===== src/rtl/pipe_ctrl_pkg.sv =====
// ============================================================================
// pipe_ctrl_pkg : shared types and helpers for the pipeline hazard controller
// Revision      : 1.0
// ============================================================================
`default_nettype none

package pipe_ctrl_pkg;

    typedef enum logic [1:0] {
        FWD_RF    = 2'b00,
        FWD_EXMEM = 2'b01,
        FWD_MEMWB = 2'b10
    } fwd_sel_e;

    typedef struct packed {
        logic       valid;
        logic [4:0] rd;
        logic       regwrite;
        logic       memread;
    } stage_tag_t;

    localparam logic [4:0] REG_ZERO = 5'd0;

    // True when the stage will commit a real write to register src.
    function automatic logic tag_writes(input stage_tag_t t, input logic [4:0] src);
        return t.valid && t.regwrite && (t.rd != REG_ZERO) && (t.rd == src);
    endfunction

    function automatic fwd_sel_e pick_fwd(input logic uses, input stage_tag_t mem_t,
                                          input stage_tag_t wb_t, input logic [4:0] src);
        if (uses && tag_writes(mem_t, src))
            return FWD_EXMEM;
        else if (uses && tag_writes(wb_t, src))
            return FWD_MEMWB;
        return FWD_RF;
    endfunction

endpackage

`default_nettype wire


===== src/rtl/stage_tag_reg.sv =====
// ============================================================================
// stage_tag_reg : one pipeline tag record with hold, bubble and async clear
// Revision      : 1.0
// ============================================================================
`default_nettype none

module stage_tag_reg
    import pipe_ctrl_pkg::*;
(
    input  logic       clk,
    input  logic       rst_n,
    input  logic       hold,
    input  logic       bubble,
    input  stage_tag_t d,
    output stage_tag_t q
);

    always_ff @(posedge clk or negedge rst_n) begin
        if (!rst_n)
            q <= '0;
        else if (!hold)
            q <= bubble ? '0 : d;
    end

endmodule

`default_nettype wire


===== src/rtl/hazard_forward_unit.sv =====
// ============================================================================
// hazard_forward_unit : stall/flush/forward control for the 32x32 register file
// Optional macro HAZARD_STATS_EN adds stall/flush/freeze event counters.
// Revision : 1.0
// ============================================================================
`default_nettype none

module hazard_forward_unit
    import pipe_ctrl_pkg::*;
#(
    parameter int XLEN = 32
) (
    input  logic            clk,
    input  logic            rst_n,
    input  logic            id_valid,
    input  logic [4:0]      id_rs1,
    input  logic [4:0]      id_rs2,
    input  logic            id_use_rs1,
    input  logic            id_use_rs2,
    input  logic [4:0]      id_rd,
    input  logic            id_regwrite,
    input  logic            id_memread,
    input  logic            ex_branch_taken,
    input  logic            mem_busy,
    output logic            pc_en,
    output logic            ifid_en,
    output logic            idex_bubble,
    output logic            ifid_flush,
    output logic [1:0]      ex_fwd_a,
    output logic [1:0]      ex_fwd_b,
    output logic            id_byp_a,
    output logic            id_byp_b,
    output logic            wb_regwrite,
    output logic [4:0]      wb_rd
`ifdef HAZARD_STATS_EN
    ,
    output logic [XLEN-1:0] stall_cnt,
    output logic [XLEN-1:0] flush_cnt,
    output logic [XLEN-1:0] freeze_cnt
`endif
);

    stage_tag_t w_id_tag;
    stage_tag_t r_ex;
    stage_tag_t r_mem;
    stage_tag_t r_wb;
    logic [4:0] r_ex_rs1;
    logic [4:0] r_ex_rs2;
    logic       r_ex_use1;
    logic       r_ex_use2;

    logic w_freeze;
    logic w_flush;
    logic w_load_use;
    logic w_stall;
    logic w_bubble;
    logic w_unused_memread;

    generate
        if (XLEN < 1) begin : g_xlen_check
            $error("XLEN must be at least 1");
        end
    endgenerate

    assign w_id_tag = '{valid: id_valid, rd: id_rd, regwrite: id_regwrite, memread: id_memread};

    // Priority: freeze > flush > load-use stall.
    assign w_freeze   = mem_busy;
    assign w_flush    = !w_freeze && ex_branch_taken;
    assign w_load_use = r_ex.valid && r_ex.memread && (r_ex.rd != REG_ZERO) && id_valid &&
                        ((id_use_rs1 && (id_rs1 == r_ex.rd)) || (id_use_rs2 && (id_rs2 == r_ex.rd)));
    assign w_stall    = !w_freeze && !w_flush && w_load_use;
    assign w_bubble   = w_flush || w_stall;

    assign pc_en       = !(w_freeze || w_stall);
    assign ifid_en     = !(w_freeze || w_stall);
    assign idex_bubble = w_bubble;
    assign ifid_flush  = w_flush;

    stage_tag_reg u_ex_tag (
        .clk    (clk),
        .rst_n  (rst_n),
        .hold   (w_freeze),
        .bubble (w_bubble),
        .d      (w_id_tag),
        .q      (r_ex)
    );

    stage_tag_reg u_mem_tag (
        .clk    (clk),
        .rst_n  (rst_n),
        .hold   (w_freeze),
        .bubble (1'b0),
        .d      (r_ex),
        .q      (r_mem)
    );

    stage_tag_reg u_wb_tag (
        .clk    (clk),
        .rst_n  (rst_n),
        .hold   (w_freeze),
        .bubble (1'b0),
        .d      (r_mem),
        .q      (r_wb)
    );

    // Source fields are cleared on a bubble so a NOP never requests forwarding.
    always_ff @(posedge clk or negedge rst_n) begin
        if (!rst_n) begin
            r_ex_rs1  <= REG_ZERO;
            r_ex_rs2  <= REG_ZERO;
            r_ex_use1 <= 1'b0;
            r_ex_use2 <= 1'b0;
        end else if (!w_freeze) begin
            r_ex_rs1  <= w_bubble ? REG_ZERO : id_rs1;
            r_ex_rs2  <= w_bubble ? REG_ZERO : id_rs2;
            r_ex_use1 <= w_bubble ? 1'b0 : id_use_rs1;
            r_ex_use2 <= w_bubble ? 1'b0 : id_use_rs2;
        end
    end

    assign ex_fwd_a = pick_fwd(r_ex_use1, r_mem, r_wb, r_ex_rs1);
    assign ex_fwd_b = pick_fwd(r_ex_use2, r_mem, r_wb, r_ex_rs2);

    assign wb_regwrite = r_wb.valid && r_wb.regwrite && (r_wb.rd != REG_ZERO);
    assign wb_rd       = r_wb.rd;
    assign id_byp_a    = wb_regwrite && (r_wb.rd == id_rs1);
    assign id_byp_b    = wb_regwrite && (r_wb.rd == id_rs2);

    assign w_unused_memread = r_wb.memread;

`ifdef HAZARD_STATS_EN
    always_ff @(posedge clk or negedge rst_n) begin
        if (!rst_n) begin
            stall_cnt  <= '0;
            flush_cnt  <= '0;
            freeze_cnt <= '0;
        end else begin
            if (w_stall)  stall_cnt  <= stall_cnt + 1'b1;
            if (w_flush)  flush_cnt  <= flush_cnt + 1'b1;
            if (w_freeze) freeze_cnt <= freeze_cnt + 1'b1;
        end
    end
`endif

endmodule

`default_nettype wire


===== config.mk =====
export PLATFORM = asap7
export DESIGN_NAME = hazard_forward_unit
export DESIGN_NICKNAME = d
export VERILOG_FILES = /design/src/rtl/pipe_ctrl_pkg.sv /design/src/rtl/stage_tag_reg.sv /design/src/rtl/hazard_forward_unit.sv
export SDC_FILE = /design/constraint.sdc
export NUM_CORES = 1
export LEC_CHECK = 0
export ABC_AREA = 1
export CELL_PAD_IN_SITES_DETAIL_PLACEMENT = 0
export CELL_PAD_IN_SITES_GLOBAL_PLACEMENT = 1
export CORE_ASPECT_RATIO = 0.8
export CORE_MARGIN = 3
export CORE_UTILIZATION = 40
export CORNER = WC
export DETAILED_ROUTE_END_ITERATION = 16
export DONT_BUFFER_PORTS = 1
export PLACE_DENSITY_LB_ADDON = 0.1
export SLEW_MARGIN = 20
export SYNTH_ARGS = -nofsm -noshare
export SYNTH_HDL_FRONTEND = slang
export SYNTH_SLANG_ARGS = --single-unit

===== constraint.sdc =====
# times in ps, capacitances in fF
create_clock -name clk -period 542 [get_ports clk]
set_clock_uncertainty 15 [all_clocks]
set_input_delay 54.2 -clock clk [delete_from_list [all_inputs] [get_ports clk]]
set_output_delay 54.2 -clock clk [all_outputs]
set_load 1 [all_outputs]

===== asap7_excerpts/config.mk =====
# Some lines of asap7/config.mk
# A value set with ?= is a default, which the design's own settings replace.
export DONT_USE_CELLS          = *x1p*_ASAP7* *xp*_ASAP7*
export DONT_USE_CELLS          += SDF* ICG*
export IO_PLACER_H             ?= M4
export IO_PLACER_V             ?= M5
export PLACE_DENSITY ?= 0.60
export MIN_ROUTING_LAYER       ?= M2
export MIN_CLK_ROUTING_LAYER   ?= M4
export MAX_ROUTING_LAYER       ?= M7

===== asap7_excerpts/tech.lef =====
# Some lines of asap7/lef/asap7_tech_1x_201209.lef
LAYER M1
  TYPE ROUTING ;
  DIRECTION VERTICAL ;
  PITCH 0.036 ;
  WIDTH 0.018 ;
END M1
LAYER M2
  TYPE ROUTING ;
  DIRECTION HORIZONTAL ;
  WIDTH 0.018 ;
  PITCH 0.045 0.036 ;
END M2
LAYER M3
  TYPE ROUTING ;
  DIRECTION VERTICAL ;
  PITCH 0.036 ;
  WIDTH 0.018 ;
END M3
LAYER M4
  TYPE ROUTING ;
  DIRECTION HORIZONTAL ;
  PITCH 0.048 ;
  WIDTH 0.024 ;
END M4
LAYER M5
  TYPE ROUTING ;
  DIRECTION VERTICAL ;
  PITCH 0.048 ;
  WIDTH 0.024 ;
END M5
LAYER M6
  TYPE ROUTING ;
  DIRECTION HORIZONTAL ;
  PITCH 0.064 ;
  WIDTH 0.032 ;
END M6
LAYER M7
  TYPE ROUTING ;
  DIRECTION VERTICAL ;
  PITCH 0.064 ;
  WIDTH 0.032 ;
  TYPE ROUTING ;
  DIRECTION VERTICAL ;
END M7
# Some lines of asap7/lef/asap7sc7p5t_28_R_1x_220121a.lef
SITE asap7sc7p5t
  CLASS CORE ;
  SIZE 0.054 BY 0.270 ;
END asap7sc7p5t

===== asap7_excerpts/setRC.tcl =====
# Some lines of asap7/setRC.tcl
# Resistance in kohm and capacitance in fF, per um of wire. Final timing uses extracted values instead.
set_layer_rc -layer M2 -resistance 4.62311E-02 -capacitance 1.84542E-01
set_layer_rc -layer M3 -resistance 3.63251E-02 -capacitance 1.53955E-01
set_layer_rc -layer M4 -resistance 2.03083E-02 -capacitance 1.89434E-01
set_layer_rc -layer M5 -resistance 1.93005E-02 -capacitance 1.71593E-01
set_layer_rc -layer M6 -resistance 1.18619E-02 -capacitance 1.76146E-01
set_layer_rc -layer M7 -resistance 1.25311E-02 -capacitance 1.47030E-01
set_wire_rc -signal -resistance 3.23151E-02 -capacitance 1.73323E-01
set_wire_rc -clock -resistance 5.13971E-02 -capacitance 1.44549E-01

===== asap7_excerpts/cells.lib =====
/* Excerpt of the cell library that the flow read, with its values unchanged. It holds, for a
   selection of cell families, the type with the most total area after synthesis of the first run.
   It also covers part of the worst setup path after synthesis of the first run. Delay tables are
   given for some arcs of that path. Units and nominal conditions, the same in each file, are given
   once. Other cells, attributes and tables are omitted. */
/* asap7/lib/NLDM/asap7sc7p5t_INVBUF_RVT_SS_nldm_220122.lib.gz */
library (asap7sc7p5t_INVBUF_RVT_SS_nldm_211120) {
  delay_model : table_lookup;
  capacitive_load_unit (1,ff);
  leakage_power_unit : "1pW";
  time_unit : "1ps";
  voltage_unit : "1V";
  nom_temperature : 100;
  nom_voltage : 0.63;
  operating_conditions (PVT_0P63V_100C) {
    process : 1;
    temperature : 100;
    voltage : 0.63;
  }
  lu_table_template (delay_template_7x7_x1) {
    variable_1 : input_net_transition;
    variable_2 : total_output_net_capacitance;
  }
  cell (BUFx6f_ASAP7_75t_R) {
    area : 0.1458;
    pin (Y) {
      direction : output;
      function : "A";
      max_capacitance : 184.32;
      timing () {
        related_pin : "A";
        timing_sense : positive_unate;
        timing_type : combinational;
        cell_rise (delay_template_7x7_x1) {
          index_1 ("5, 10, 20, 40, 80, 160, 320");
          index_2 ("2.88, 5.76, 11.52, 23.04, 46.08, 92.16, 184.32");
          values ( \
            "20.5335, 24.3213, 31.0418, 43.7513, 68.6791, 118.332, 217.476", \
            "22.4354, 26.2877, 32.9521, 45.683, 70.6435, 120.283, 219.439", \
            "26.0903, 29.8465, 36.5101, 49.2132, 74.2049, 123.891, 223.056", \
            "32.6793, 36.4116, 43.1712, 55.8653, 80.8319, 130.511, 229.672", \
            "41.9632, 45.89, 52.7456, 65.4894, 90.5078, 140.126, 239.295", \
            "55.0518, 59.2984, 66.3618, 79.146, 104.113, 153.693, 252.871", \
            "72.2747, 77.3622, 84.9622, 97.9026, 122.668, 172.183, 271.924" \
          );
        }
      }
    }
    pin (A) {
      direction : input;
      capacitance : 1.11924;
      rise_capacitance : 1.11924;
      fall_capacitance : 1.11802;
    }
  }
}
/* asap7/lib/NLDM/asap7sc7p5t_OA_RVT_SS_nldm_211120.lib.gz */
library (asap7sc7p5t_OA_RVT_SS_nldm_211120) {
  lu_table_template (delay_template_7x7_x1) {
    variable_1 : input_net_transition;
    variable_2 : total_output_net_capacitance;
  }
  cell (OAI21x1_ASAP7_75t_R) {
    area : 0.11664;
    pin (Y) {
      direction : output;
      function : "(!A1 * !A2) + (!B)";
      max_capacitance : 46.08;
      timing () {
        related_pin : "A2";
        timing_sense : negative_unate;
        timing_type : combinational;
        cell_rise (delay_template_7x7_x1) {
          index_1 ("5, 10, 20, 40, 80, 160, 320");
          index_2 ("0.72, 1.44, 2.88, 5.76, 11.52, 23.04, 46.08");
          values ( \
            "15.0176, 19.6374, 28.8024, 47.0691, 83.5024, 156.346, 302.021", \
            "16.3733, 20.9956, 30.1969, 48.4706, 84.9119, 157.78, 303.42", \
            "18.913, 23.5581, 32.7193, 51.0865, 87.5827, 160.341, 305.983", \
            "23.016, 28.2691, 37.8724, 56.1437, 92.663, 165.4, 311.097", \
            "28.5238, 35.1494, 46.5346, 66.335, 102.907, 175.657, 321.127", \
            "35.9965, 44.2445, 58.6975, 82.664, 122.738, 195.824, 341.827", \
            "45.8572, 56.72, 75.1071, 105.351, 154.094, 237.068, 381.341" \
          );
        }
      }
    }
    pin (A1) {
      direction : input;
      capacitance : 1.02824;
      rise_capacitance : 1.02824;
      fall_capacitance : 1.01848;
    }
    pin (A2) {
      direction : input;
      capacitance : 0.874367;
      rise_capacitance : 0.874367;
      fall_capacitance : 0.872499;
    }
    pin (B) {
      direction : input;
      capacitance : 1.16756;
      rise_capacitance : 1.16664;
      fall_capacitance : 1.16756;
    }
  }
}
/* asap7/lib/NLDM/asap7sc7p5t_SEQ_RVT_SS_nldm_220123.lib */
library (asap7sc7p5t_SEQ_RVT_SS_nldm_220123) {
  cell (DFFASRHQNx1_ASAP7_75t_R) {
    area : 0.37908;
    leakage_power () {
      value : 4004.39;
    }
    pin (QN) {
      direction : output;
      function : "IQN";
      max_capacitance : 46.08;
    }
    pin (CLK) {
      direction : input;
      capacitance : 0.433982;
      rise_capacitance : 0.433982;
      fall_capacitance : 0.433396;
    }
    pin (D) {
      direction : input;
      capacitance : 0.527811;
      rise_capacitance : 0.527811;
      fall_capacitance : 0.521693;
    }
    pin (RESETN) {
      direction : input;
      capacitance : 0.704025;
      rise_capacitance : 0.704025;
      fall_capacitance : 0.701066;
    }
    pin (SETN) {
      direction : input;
      capacitance : 1.02641;
      rise_capacitance : 1.02641;
      fall_capacitance : 1.0259;
    }
    ff (IQN,IQNN) {
      clear : "!SETN";
      clocked_on : "CLK";
      next_state : "!D";
      preset : "!RESETN";
    }
  }
}
/* asap7/lib/NLDM/asap7sc7p5t_SIMPLE_RVT_SS_nldm_211120.lib.gz */
library (asap7sc7p5t_SIMPLE_RVT_SS_nldm_211120) {
  lu_table_template (delay_template_7x7_x1) {
    variable_1 : input_net_transition;
    variable_2 : total_output_net_capacitance;
  }
  cell (NAND2x1_ASAP7_75t_R) {
    area : 0.08748;
    leakage_power () {
      value : 1019.9;
    }
    pin (Y) {
      direction : output;
      function : "(!A) + (!B)";
      max_capacitance : 46.08;
    }
    pin (A) {
      direction : input;
      capacitance : 0.924899;
      rise_capacitance : 0.924899;
      fall_capacitance : 0.89242;
    }
    pin (B) {
      direction : input;
      capacitance : 0.924444;
      rise_capacitance : 0.924352;
      fall_capacitance : 0.924444;
    }
  }
  cell (NOR2x1_ASAP7_75t_R) {
    area : 0.08748;
    pin (Y) {
      direction : output;
      function : "(!A * !B)";
      max_capacitance : 46.08;
      timing () {
        related_pin : "A";
        timing_sense : negative_unate;
        timing_type : combinational;
        cell_fall (delay_template_7x7_x1) {
          index_1 ("5, 10, 20, 40, 80, 160, 320");
          index_2 ("0.72, 1.44, 2.88, 5.76, 11.52, 23.04, 46.08");
          values ( \
            "12.0386, 15.6286, 22.8026, 36.8278, 64.767, 120.513, 231.886", \
            "13.7228, 17.4208, 24.5666, 38.6405, 66.4963, 122.243, 233.643", \
            "17.4058, 21.118, 28.2535, 42.3532, 70.3399, 125.952, 237.205", \
            "23.6587, 28.3449, 35.9602, 49.8647, 77.89, 133.478, 244.721", \
            "32.5823, 38.8807, 49.1963, 65.5221, 93.3472, 148.663, 259.699", \
            "45.3184, 54.0087, 68.5181, 90.6727, 124.382, 180.645, 290.304", \
            "63.9678, 75.7201, 95.4401, 126.185, 173.026, 242.659, 353.637" \
          );
        }
      }
    }
    pin (A) {
      direction : input;
      capacitance : 0.940205;
      rise_capacitance : 0.913092;
      fall_capacitance : 0.940205;
    }
    pin (B) {
      direction : input;
      capacitance : 0.955654;
      rise_capacitance : 0.955654;
      fall_capacitance : 0.953931;
    }
  }
  cell (XOR2x2_ASAP7_75t_R) {
    area : 0.16038;
    leakage_power () {
      value : 3291.53;
    }
    pin (Y) {
      direction : output;
      function : "(A * !B) + (!A * B)";
      max_capacitance : 92.16;
    }
    pin (A) {
      direction : input;
      capacitance : 0.847255;
      rise_capacitance : 0.783507;
      fall_capacitance : 0.847255;
    }
    pin (B) {
      direction : input;
      capacitance : 0.901156;
      rise_capacitance : 0.901156;
      fall_capacitance : 0.893152;
    }
  }
}

### Word level (Yosys, flattened, before mapping)

Index checks and enable logic that the tools add are counted.

| storage, ports and cells | value |
|---|---|
| word-level logic and storage cells | 69 |
| register bits | 34 |

| operators by class | value |
|---|---|
| multiplexer cells | 15 |
| eq/ne operators | 8 |
| reduce and logical (&&, ||, !) cells | 32 |

Operators by type and width:

| kind | number |
|---|---|
| 5-bit == test | 8 |
| 1-bit logical AND | 23 |
| 5-bit nonzero test | 3 |
| 2-bit two-way mux | 6 |
| 5-bit two-way mux | 2 |
| 8-bit two-way mux | 1 |
| 1-bit two-way mux | 6 |
| 1-bit logical NOT | 3 |
| 1-bit logical OR | 3 |

### Longest topological paths before layout

Gate-level depths: netlist of the first run.

| logic depth | value |
|---|---|
| word-level depth | 7 |
| depth in mapped cells | 9 |
| depth with buffers taken out | 6 |

### Cells and area by module

Synthesis of the first run repeated with hierarchy kept, for this count alone.

| unflattened totals | value |
|---|---|
| cell total of the unflattened synthesis | 285 |
| area, all modules | 40.372 µm² |

Modules (own cells, without submodules):

| module | area each (µm²) | instances | cells an instance | sequential area each (µm²) |
|---|---|---|---|---|
| hazard_forward_unit | 20.820 | 1 | 153 | 4.549 |
| stage_tag_reg | 6.517 | 3 | 44 | 3.033 |

### Least setup slack after synthesis of the first run

Ideal clock, no wire load.

| timing | value |
|---|---|
| path kind | register to output |
| from | register u_ex_tag.q[6] (netlist bit) |
| to | output pc_en |
| required time | 472.8 ps |
| data arrival time | 342.7 ps |
| slack | 130.1 ps |
| path buffers | 2 |
| cell stages (with the launch flop) | 9 |
| cell sequence | DFFASRHQNx1 XOR2x2 NAND2x1 NOR3x1 NOR2x1 OAI21x1 BUFx6f INVx2 BUFx2 |

| between the ends | value |
|---|---|
| longest elaborated chain between the ends | 7 |

Ends and longest elaborated chain:

| item | line | text |
|---|---|---|
| start, declared | stage_tag_reg.sv:15 | `output stage_tag_t q` |
| start signal, assigned | stage_tag_reg.sv:22 | `q <= bubble ? '0 : d;` |
| 5-bit == test or 5-bit nonzero test (tied branches) | hazard_forward_unit.sv:71, hazard_forward_unit.sv:70 |  |
| 1-bit logical AND (on tied branches) | hazard_forward_unit.sv:71, hazard_forward_unit.sv:70 |  |
| 1-bit logical OR or 1-bit logical AND (tied branches) | hazard_forward_unit.sv:71, hazard_forward_unit.sv:70 |  |
| 1-bit logical AND (*) | hazard_forward_unit.sv:70 | `assign w_load_use = r_ex.valid && r_ex.memread && (r_ex.rd != REG_ZERO) && id_valid &&` |
| 1-bit logical AND (*) | hazard_forward_unit.sv:72 | `assign w_stall = !w_freeze && !w_flush && w_load_use;` |
| 1-bit logical OR (*) | - |  |
| 1-bit logical NOT (*) | - |  |
| end, declared | hazard_forward_unit.sv:25 | `output logic pc_en,` |

Every way passes the cells marked *; elsewhere a longest branch is shown, timed or not.

### Worst setup path after layout of the first run

| timing | value |
|---|---|
| from | register u_wb_tag.q[6] (netlist bit) |
| to | output ex_fwd_a[1] |

| between the ends | value |
|---|---|
| longest elaborated chain between the ends | 7 |

Ends and longest elaborated chain:

| item | line | text |
|---|---|---|
| start, declared | stage_tag_reg.sv:15 |  |
| start signal, assigned | stage_tag_reg.sv:22 |  |
| 5-bit nonzero test | - |  |
| 1-bit logical AND | - |  |
| via wb_regwrite | hazard_forward_unit.sv:33 | `output logic wb_regwrite,` |
| 1-bit logical AND | pipe_ctrl_pkg.sv:26 | `return t.valid && t.regwrite && (t.rd != REG_ZERO) && (t.rd == src);` |
| 1-bit logical AND | pipe_ctrl_pkg.sv:33 | `else if (uses && tag_writes(wb_t, src))` |
| 1-bit two-way mux | pipe_ctrl_pkg.sv:33 |  |
| 1-bit two-way mux | pipe_ctrl_pkg.sv:31 | `if (uses && tag_writes(mem_t, src))` |
| 2-bit two-way mux | pipe_ctrl_pkg.sv:35 | `return FWD_RF;` |
| end, declared | hazard_forward_unit.sv:29 | `output logic [1:0] ex_fwd_a,` |

The timed path passes the listed nets, and every way through them passes these cells.

### The excerpt's cells in the synthesized netlist of the first run

Cells by type:

| cell type | number | area of all instances (µm²) |
|---|---|---|
| DFFASRHQNx1 | 34 | 12.889 |
| NAND2x1 | 39 | 3.412 |
| XOR2x2 | 21 | 3.368 |
| OAI21x1 | 23 | 2.683 |
| NOR2x1 | 18 | 1.575 |
| BUFx6f | 3 | 0.437 |
| types not in the excerpt (16) | 106 | 9.885 |
| all cells | 244 | 34.248 |

### Slew, load and delay along the worst setup path after synthesis of the first run

Ideal clock, no wire load.

| launch | value |
|---|---|
| path kind | register to output |
| launch clock arrival | 0.0 ps |

Arcs:

| cell type | arc | edge in and out | slew at the input (ps) | fanout | output load (fF) | cell delay (ps) |
|---|---|---|---|---|---|---|
| DFFASRHQNx1 | CLK->QN | rise->fall | 0.0 | 3 | 2.27 | 96.1 |
| XOR2x2 | A->Y | fall->rise | 53.7 | 1 | 0.92 | 59.6 |
| NAND2x1 | A->Y | rise->fall | 16.8 | 1 | 1.20 | 16.1 |
| NOR3x1 | B->Y | fall->rise | 17.4 | 1 | 0.91 | 21.4 |
| NOR2x1 | A->Y | rise->fall | 26.1 | 2 | 1.74 | 24.9 |
| OAI21x1 | A2->Y | fall->rise | 27.6 | 3 | 3.11 | 36.1 |
| BUFx6f | A->Y | rise->rise | 57.3 | 10 | 8.98 | 44.3 |
| INVx2 | A->Y | rise->fall | 28.5 | 2 | 1.51 | 14.8 |
| BUFx2 | A->Y | fall->fall | 14.5 | 1 | 1.00 | 29.6 |

| at the end point | value |
|---|---|
| data arrival time | 342.7 ps |
| required time | 472.8 ps |
| slack | 130.1 ps |

==> run metrics, run 1 <==
Die ar.=around 230 um^2; number of max-cap violations=0; total negative slack for setup checks=0 ps; post-synthesis share of cell area spent on xor and xnor gates=0.187; startpoint of the worst hold path=id_regwrite; fill cell instance count of the final layout=approximately 470; gr usage total=0.0411; slack of the worst reg-to-reg path=roughly 100 ps; result of the run=completed; actual transition at the worst max-transition pin=~200 ps; net count of the finished layout=349; vias in the first global route=between 2,000 and 2,500; Slew Limit Fails=0; Critical R2R Launch=u_ex_tag.q[3]; arrival time of data at the critical path endpoint=419 ps; synthesized instance count=approximately 240; max incr delay on CP=approximately 140 ps; Die Span X=about 16 um; share of post-route cells with drive strength above 1=0.377; time the worst path needs with I/O delays and setup=around 490 ps; Via Count=~2,200; hold crit path type=in -> reg; area occupied by registers=about 13 um^2; area fraction of the dominant cell type after synthesis=0.376; leading area contributor after synthesis=DFFASRHQNx1_ASAP7_75t_R; DRC=0; Worst-path clk slew=48 ps; mean area per synthesized cell=between 0.1 and 0.15 um^2; cell area after technology mapping=approximately 34 um^2; peak fanout along the critical path=6; Worst path depth=5; clock tree from TritonCTS=built; number of detailed-route iterations in the first pass=4; Worst Path Required=473 ps; setup repair after global routing missed its margin=no; r2r worst-path depth=8; final HPWL from detailed placement=592 um; H-Tree Level Count=2; worst-skew pair later-pin latency=roughly 77 ps; first-pass GRT wire length=about 1200 um; startpoint-to-endpoint class of the critical path=reg -> out; IR Drop Worst-Case VDD=1.29 mV; dpl cells=~320; Critical Path Start=u_wb_tag.q[6]; area fraction in and, or, nand and nor cells after synthesis=0.245; Cell Count, Final, Fillers Out=between 300 and 400; pwr dens=3750 nW/um^2; routability-driven placement congestion ratio=slightly above 0.5; maximum number of pins on one net before global-route repair=35; count of clock tree sinks=34; row count=29; Antenna Violating Nets Remaining=0; overall overflow remaining after global route=0; main combinational cell family by area after synthesis=simple AND/OR/NAND/NOR gates; crit share post-route=0.901; Initial Utilization=0.424; FF-to-FF End=r_ex_use2; cell types with the largest area share after synthesis=DFFASRHQNx1_ASAP7_75t_R (38%), NAND2x1_ASAP7_75t_R (10%), XOR2x2_ASAP7_75t_R (9.8%); portion of the post-synthesis area used by sequential elements=0.376; Antenna diodes=0; number of storage elements in the synthesis netlist=34; number of setup violations in the final report=0; Setup crit start kind=register; Clk Tree Root Cell=BUFx2_ASAP7_75t_R; wire length per cell after detailed routing=slightly above 2 um; area of combinational cells with multiple inputs=19.0 um^2; IO Port Bufs=0; count of warnings emitted by yosys=1; total length of routed wires=about 790 um; core box area=roughly 81 um^2; Cell variety after synth=22; adder and majority cell fraction of the synthesized area=0; number of CTS-inserted buffers=5; Fmax=about 2.0 GHz; number of DRC violations after detailed-routing iteration 0=38; Slowest-stage cell, CP=DFFASRHQNx1_ASAP7_75t_R; share of the synthesized area in compound gates (AO/OA/AOI/OAI)=0.122; number of ports placed on the die boundary=40; Layout Area Growth over Synthesis=20.5%; Final Hold Vio Count=0; Die Y-Extent=14.3 um; maximum count of clock buffers along a single path=2; leak pwr=367 nW; Buffers & Inverters on Critical Path=1; crit path capture type=output port; endpoint of the worst setup timing path=ex_fwd_a[1]; max_slew headroom=0.381; family with the most delay on the worst path=flip-flops; Avg Vias per Cell=~5.8; cells along the critical path=AND2x2 > AO21x1 > INVx1 > AND3x1 > OA21x2; number of buffers inserted by post-CTS setup repair=0
[registers in the layout, indices dropped and copies added, names as in the netlist]
register     cells
r_ex_rs1         5
r_ex_rs2         5
r_ex_use1        1
r_ex_use2        1
u_ex_tag.q       8
u_mem_tag.q      7
u_wb_tag.q       7
[stage by stage]
step	instance area [um^2]	total power, W	util	setup slack, ps	hold WS [ps]
2_1_floorplan	35.7	0.000104	-	130	11.0
3_3_place_gp	36.3	0.000106	0.449	107	12.9
3_5_place_dp	36.3	0.000107	0.449	106	13.2
4_1_cts	40.7	0.000156	0.504	18.9	4.22
5_1_grt	41.3	0.000162	0.511	29.7	2.37
6_report	41.3	0.000155	0.511	53.6	8.69
[cell type report]
type / instances / share of cell area
clock buffer: 8 / 0.0216
inverter: 22 / 0.0247
multi-input combinational: 172 / 0.460
sequential: 34 / 0.312
tap: 58 / 0.0410
tie: 34 / 0.0360
timing repair buffer: 56 / 0.104
[synthesized netlist by cell type, drive strengths merged]
cell type / instances
XOR2: 21
XNOR2: 19
NAND2: 40
OR3: 1
OA21: 1
OR2: 12
DFFASRHQN: 34
AND2: 3
INV: 22
NOR2: 18
AO21: 16
OAI21: 23
BUF: 15
AND4: 3
OR4: 1
TIEHI: 1
AND3: 11
NOR3: 3
[worst register-to-register path, delay by kind of cell, from the launching register on]
| kind | cells | stage delay [ps] |
|---|---|---|
| buffers and inverters | 2 | 91 |
| AO/OA/AOI/OAI | 2 | 64 |
| flip-flops | 1 | 116 |
| XOR/XNOR | 1 | 53 |
| AND/OR/NAND/NOR | 3 | 76 |
[cells in the final DEF (no fill, tap or decap), types with 12 or more instances in the layout]
| cell type | instances |
|---|---|
| DFFASRHQNx1_ASAP7_75t_R | 34 |
| INVx1_ASAP7_75t_R | 20 |
| NAND2x1_ASAP7_75t_R | 39 |
| NOR2x1_ASAP7_75t_R | 18 |
| TIEHIx1_ASAP7_75t_R | 34 |
| OAI21x1_ASAP7_75t_R | 23 |
| BUFx2_ASAP7_75t_R | 58 |
| OR2x2_ASAP7_75t_R | 12 |
| XNOR2x2_ASAP7_75t_R | 19 |
| XOR2x2_ASAP7_75t_R | 21 |
| AO21x1_ASAP7_75t_R | 16 |
[repair_timing]
action                                  4_1_cts  5_1_grt
endpoints found under the setup margin        0        3
endpoints found under the hold margin        68       19
gates resized for setup                       0        1
hold buffers                                 48        3
[power by group]
part | total [W] | internal [W] | switching (W)
Combinational | 0.0000541 | 0.0000314 | 0.0000224
Sequential | 0.0000593 | 0.0000509 | 0.00000831
Clock | 0.0000414 | 0.0000219 | 0.0000196
[metal layers]
layer / up-vias / part of all wire / wire (um) / track usage
M1: 884 / - / - / -
M2: 1246 / 0.40 / 316 / 0.0881
M3: 86 / 0.44 / 349 / 0.0737
M4: 20 / 0.12 / 97 / 0.0286
M5: 0 / 0.037 / 29 / 0.0115
M6: 0 / 0 / 0 / 0
M7: - / 0 / 0 / 0
[how the worst min path moves through the flow]
stage	end	slack [ps]	cells past startpoint
floorplan	r_ex_rs1[0]	11	0
global route	r_ex_rs2[3]	2	4
global placement	u_wb_tag.q[6]	13	0
CTS	u_mem_tag.q[7]	4	1
detailed placement	u_wb_tag.q[6]	13	0
finish	u_ex_tag.q[1]	9	4
[logic make-up (layout without fill, tap and decap cells)]
| group | after synthesis | in the layout |
|---|---|---|
| compound gates | 40 | 40 |
| other cells | 1 | 34 |
| xor+xnor | 40 | 40 |
| simple gates | 92 | 92 |
| flops | 34 | 34 |
| buf+inv | 37 | 86 |
Note: power is estimated with default switching activity, not from simulation.
==> run 2: changes to the inputs <==
--- a/config.mk
+++ b/config.mk
@@ -9,7 +9,6 @@
 export CELL_PAD_IN_SITES_DETAIL_PLACEMENT = 0
 export CELL_PAD_IN_SITES_GLOBAL_PLACEMENT = 1
 export CORE_ASPECT_RATIO = 0.8
-export CORE_MARGIN = 3
 export CORE_UTILIZATION = 40
 export CORNER = WC
 export DETAILED_ROUTE_END_ITERATION = 16
==> run 2 against run 1 <==
Against the previous run:
- first-iteration DRC count is 71% lower
- core utilization is 0.60 points lower
- clock power is 4% lower
- critical path type unchanged
- largest cell class unchanged
==> run metrics, run 2 (same netlist as run 1, synthesis figures left out) <==
result of the run=completed; fill cell instance count of the final layout=475 (+1.3%); flip-flop count of the largest register, all copies and words added=8 (unchanged); Worst Path Required=473 ps (about the same); dpl cells=324 (+0.31%); setup repair after global routing missed its margin=no; Clk Tree Root Cell=BUFx2_ASAP7_75t_R; number of max-cap violations=0 (unchanged); DRC=0 (unchanged); Slew Limit Fails=0 (unchanged); Worst Hold Margin=6.01 ps (-2.68 ps); time the worst path needs with I/O delays and setup=496 ps (+7.96 ps); Slowest-stage cell, CP=DFFASRHQNx1_ASAP7_75t_R; pwr dens=3700 nW/um^2 (-1.5%); first-pass GRT wire length=1150 um (-2.3%); Cell Count, Final, Fillers Out=398 (+3.6%); Avg Vias per Cell=5.88 (+1.0%); number of DRC violations after detailed-routing iteration 0=11 (-71%); top library cells by usage in the layout, fill and taps aside=BUFx2_ASAP7_75t_R (71), NAND2x1_ASAP7_75t_R (39), DFFASRHQNx1_ASAP7_75t_R (34), TIEHIx1_ASAP7_75t_R (34), OAI21x1_ASAP7_75t_R (23); startpoint-to-endpoint class of the critical path=reg -> out; vias in the first global route=2,228 (+8.6%); maximum number of pins on one net before global-route repair=35 (unchanged); Top Registers=u_ex_tag.q x8, u_mem_tag.q x7, u_wb_tag.q x7; Power, Total=0.000156 W (+0.74%); total negative slack for setup checks=0 ps (unchanged); count of clock tree sinks=34 (unchanged); routability-driven placement congestion ratio=0.533 (+3.9%); gr usage total=0.0746 (+0.0336); Setup crit start kind=register; IO Port Bufs=0 (unchanged); max_slew headroom=0.392 (+0.0115); wire length per cell after detailed routing=1.89 um (-8.5%); max incr delay on CP=116 ps (-22 ps); final HPWL from detailed placement=516 um (-13%); row count=30 (+3.4%); crit share post-route=0.916 (+0.0147); Final Hold Vio Count=0 (unchanged); slack of the critical path=45.7 ps (-7.96 ps); peak fanout along the critical path=7 (+1); register with the most flip-flops=u_ex_tag.q; share of post-route cells with drive strength above 1=0.399 (+0.0221); total length of routed wires=752 um (-5.2%); clock tree from TritonCTS=built; family with the most delay on the worst path=flip-flops; Layout Area Growth over Synthesis=23.2%; number of detailed-route iterations in the first pass=2 (-2); number of setup violations in the final report=0 (unchanged); crit path capture type=output port; net count of the finished layout=361 (+3.4%); Die Span X=12.3 um (-24%); Antenna diodes=0 (unchanged); Die ar.=127 um^2 (-46%); Buffers & Inverters on Critical Path=1 (unchanged); maximum count of clock buffers along a single path=2 (unchanged); Fmax=2.01 GHz (-1.6%); cells along the critical path=XOR2x2 > NAND2x1 > NOR3x1 > NOR2x1 > OAI21x1 > INVx2; Antenna Violating Nets Remaining=0 (unchanged); hold crit path type=in -> reg; arrival time of data at the critical path endpoint=427 ps (+8 ps); Initial Utilization=0.410 (-0.0141); Via Count=2,341 (+4.7%); Worst-path clk slew=54 ps (+6 ps); actual transition at the worst max-transition pin=195 ps (-3.68 ps); H-Tree Level Count=2 (unchanged); leak pwr=383 nW (+4.3%); worst-skew pair later-pin latency=79 ps (+2 ps); number of ports placed on the die boundary=40 (unchanged); number of CTS-inserted buffers=5 (unchanged); Die Y-Extent=10.3 um (-28%); leading cell type in the layout, fill and taps excluded=BUFx2_ASAP7_75t_R; core box area=83.5 um^2 (+3.4%); IR Drop Worst-Case VDD=1.31 mV (+1.7%); overall overflow remaining after global route=0 (unchanged); Setup Slack @ Placement=118 ps (+11.1 ps)
## run 2: cell types whose count changed in the layout (fill, tap and decap cells not counted)
cell                previous run  this run
BUFx3_ASAP7_75t_R              1         0
BUFx8_ASAP7_75t_R              3         1
BUFx2_ASAP7_75t_R             58        71
BUFx6f_ASAP7_75t_R             1         2
BUFx10_ASAP7_75t_R             1         2
## run 2: report_power, final
group / total (W) / leakage, nW / internal (W) / switching [W]
logic: 0.0000568 / 294 / 0.0000334 / 0.0000231
clock network: 0.0000397 / 13.2 / 0.0000196 / 0.0000201
registers: 0.0000595 / 75.6 / 0.0000509 / 0.00000847
## run 2: worst paths after layout
kind	from	end	cells past startpoint	slack, ps
min	id_regwrite	u_ex_tag.q[1]	4	6
min reg2reg	u_ex_tag.q[1]	u_ex_tag.q[1]	2	92
max	u_ex_tag.q[6]	ifid_en	6	46
max reg2reg	u_ex_tag.q[6]	r_ex_use1	8	83
min in group asynchronous	rst_n	u_mem_tag.q[6]	4	25
max in group asynchronous	rst_n	u_wb_tag.q[2]	4	443
## run 2: tightest hold or removal path: stages
cell and delay (ps):
BUFx2_ASAP7_75t_R 24, NAND2x1_ASAP7_75t_R 16, BUFx2_ASAP7_75t_R 27, OAI21x1_ASAP7_75t_R 12
## run 2: repair_timing
item | CTS | global route
endpoints found under the setup margin | 0 | 0
resized for setup | 0 | 0
setup buffers | 0 | 0
endpoints found under the hold margin | 68 | 12
hold buffers | 60 | 4
## run 2: routing by layer
layer	up-vias	global-route usage	routed length [um]	share of wire
M6	0	0	0	0
M1	908	-	-	-
M3	109	0.137	343	0.46
M4	24	0.0317	71	0.094
M5	0	0.0199	22	0.029
M2	1300	0.179	314	0.42
M7	-	0	0	0
## run 2: through the flow
step / util / area, um^2
finish: 0.505 / 42.2
global route: 0.505 / 42.2
CTS: 0.497 / 41.5
detailed placement: 0.435 / 36.3
global placement: 0.435 / 36.3
floorplan: - / 35.7
## run 2: cell type report
type	count	area, um^2	area share
clock buffers	8	0.816	0.0194
flip-flops and latches	34	12.9	0.306
inverters	22	1.02	0.0242
tie cells	34	1.49	0.0353
multi-input cells	172	19.0	0.450
well taps	60	1.75	0.0415
repair buffers	68	5.23	0.124
==> run 3: changes to the inputs <==
--- a/config.mk
+++ b/config.mk
@@ -6,14 +6,15 @@
 export NUM_CORES = 1
 export LEC_CHECK = 0
 export ABC_AREA = 1
-export CELL_PAD_IN_SITES_DETAIL_PLACEMENT = 0
+export CELL_PAD_IN_SITES_DETAIL_PLACEMENT = 1
 export CELL_PAD_IN_SITES_GLOBAL_PLACEMENT = 1
 export CORE_ASPECT_RATIO = 0.8
 export CORE_UTILIZATION = 40
 export CORNER = WC
 export DETAILED_ROUTE_END_ITERATION = 16
 export DONT_BUFFER_PORTS = 1
-export PLACE_DENSITY_LB_ADDON = 0.1
+export GPL_ROUTABILITY_DRIVEN = 0
+export PLACE_DENSITY = 0.68
 export SLEW_MARGIN = 20
 export SYNTH_ARGS = -nofsm -noshare
 export SYNTH_HDL_FRONTEND = slang
==> run 3 against run 2 <==
Against the previous run:
- worst hold slack got worse by 2.5 ps
- count of clock-buffer cells in the layout is the same
- via count is 0.13% higher
- worst setup slack lost 4.9 ps
- register-to-register slack barely moved
- sequential power barely moved
- global-route usage grew 0.34 points
- combinational power hardly changed
- critical path depth did not move
- critical path type unchanged
- highest routed layer unchanged
==> run metrics, run 3 (same netlist as run 1, synthesis figures left out) <==
result of the run=completed; IR Drop Worst-Case VDD=1.20 mV (-8.6%); Slowest-stage cell, CP=DFFASRHQNx1_ASAP7_75t_R; Die ar.=127 um^2 (unchanged); number of ports placed on the die boundary=40 (unchanged); Worst-path clk slew=55 ps (about the same); number of buffers inserted by post-CTS setup repair=0 (unchanged); H-Tree Level Count=2 (unchanged); number of DRC violations after detailed-routing iteration 0=39 (+28); leading cell type in the layout, fill and taps excluded=BUFx2_ASAP7_75t_R; overall overflow remaining after global route=0 (unchanged); startpoint-to-endpoint class of the critical path=reg -> out; number of max-cap violations=0 (unchanged); Die Span X=12.3 um (unchanged); Non-Filler Cell Area, Final=42.2 um^2 (about the same); share of post-route cells with drive strength above 1=0.398 (-0.00178); number of detailed-route iterations in the first pass=4 (+2); top library cells by usage in the layout, fill and taps aside=BUFx2_ASAP7_75t_R (70), NAND2x1_ASAP7_75t_R (39), DFFASRHQNx1_ASAP7_75t_R (34), TIEHIx1_ASAP7_75t_R (34), OAI21x1_ASAP7_75t_R (23); cells along the critical path=XOR2x2 > NAND2x1 > NOR3x1 > NOR2x1 > OAI21x1 > INVx2; Clk Tree Root Cell=BUFx2_ASAP7_75t_R; GRT Max-Usage Layer=M2; total length of routed wires=783 um (+4.1%); global-route M4 utilization=0.0324 (+0.000635); net count of the finished layout=360 (-0.28%); pwr dens=3700 nW/um^2 (about the same); gr usage total=0.0781 (+0.00344); time the worst path needs with I/O delays and setup=501 ps (+4.92 ps); leak pwr=384 nW (+0.19%); Avg Vias per Cell=5.90 (+0.38%); wire length per cell after detailed routing=1.97 um (+4.4%); IO Port Bufs=0 (unchanged); number of CTS-inserted buffers=5 (unchanged); DP Area=36.3 um^2 (unchanged); peak fanout along the critical path=8 (+1); GR Util M2=0.179 (about the same); Initial Utilization=0.410 (unchanged); actual transition at the worst max-transition pin=194 ps (-0.680 ps); core box area=83.5 um^2 (unchanged); clock tree from TritonCTS=built; setup repair after global routing missed its margin=no; Antenna diodes=0 (unchanged); vias in the first global route=2,394 (+7.5%); flip-flop count of the largest register, all copies and words added=8 (unchanged); maximum count of clock buffers along a single path=2 (unchanged); count of clock tree sinks=34 (unchanged); register with the most flip-flops=u_ex_tag.q; Final Hold Vio Count=0 (unchanged); Via Count=2,344 (+0.13%); row count=30 (unchanged); maximum number of pins on one net before global-route repair=35 (unchanged); max incr delay on CP=117 ps (about the same); M3 Track Usage GR=0.153 (+0.0157); Top Registers=u_ex_tag.q x8, u_mem_tag.q x7, u_wb_tag.q x7; number of setup violations in the final report=0 (unchanged); DRC=0 (unchanged); Layout Area Growth over Synthesis=23.1% (about the same); final HPWL from detailed placement=529 um (+2.5%); Fmax=2.00 GHz (-0.98%); arrival time of data at the critical path endpoint=432 ps (+5 ps); total negative slack for setup checks=0 ps (unchanged); first-pass GRT wire length=1220 um (+6.1%); Slew Limit Fails=0 (unchanged); crit share post-route=0.925 (+0.00909); Die Y-Extent=10.3 um (unchanged); fin util=0.505 (about the same); crit path capture type=output port; worst-skew pair later-pin latency=77 ps (-2 ps); Setup crit start kind=register; max_slew headroom=0.394 (+0.00213); Worst Path Required=473 ps (about the same); Antenna Violating Nets Remaining=0 (unchanged); hold crit path type=in -> reg
run 3: cell count changes in the layout (fill, tap and decap cells not counted), sizes merged:
cell	delta
BUF	-1
run 3: critical path: cells and delay by family (launching register included):
| family | cells | cell delay [ps] |
|---|---|---|
| compound gates | 1 | 72 |
| flops | 1 | 117 |
| xor+xnor | 1 | 62 |
| simple gates | 3 | 67 |
| buf+inv | 1 | 35 |
run 3: timing repair:
item                      in CTS  in global routing
gates resized for setup        0                  0
hold buffers                  60                  3
hold endpoints to repair      68                 19
run 3: final cells by class:
class	count	area [um^2]
Fill cell	581	41.4
Multi-Input combinational cell	172	19.0
Sequential cell	34	12.9
Timing Repair Buffer	67	5.22
Tap cell	60	1.75
Tie cell	34	1.49
Inverter	22	1.02
Clock buffer	8	0.816
run 3: path summary, 6_finish.rpt:
kind                               start            end  slack [ps]  cells past startpoint
max                        u_ex_tag.q[2]          pc_en          41                      6
min in group asynchronous          rst_n  u_wb_tag.q[7]          19                      4
min reg2reg                u_ex_tag.q[7]  u_ex_tag.q[7]          92                      2
min                             mem_busy  u_ex_tag.q[1]           3                      3
max in group asynchronous          rst_n  u_ex_tag.q[3]         418                      5
max reg2reg                u_ex_tag.q[2]  u_ex_tag.q[5]          82                      8
run 3: where the power goes:
part           internal, W  switching (W)
registers        0.0000509     0.00000847
logic            0.0000334      0.0000232
clock network    0.0000196      0.0000199
total             0.000104      0.0000516
run 3: routing by layer:
metal	vias up	part of all wire	wire length, um
M1	906	-	-
M2	1303	0.40	315
M3	115	0.47	365
M4	20	0.10	81
M5	0	0.026	20
M6	0	0	0
M7	-	0	0
run 3: through the flow:
step                total power, W  hold slack, ps  worst slack, ps  std cells
floorplan                 0.000104            11.0              130        277
global placement          0.000106            11.9              120        324
detailed placement        0.000107            11.8              116        324
CTS                       0.000155            1.17             36.1        392
global route              0.000162           0.636             19.2        397
finish                    0.000156            3.48             40.8        397
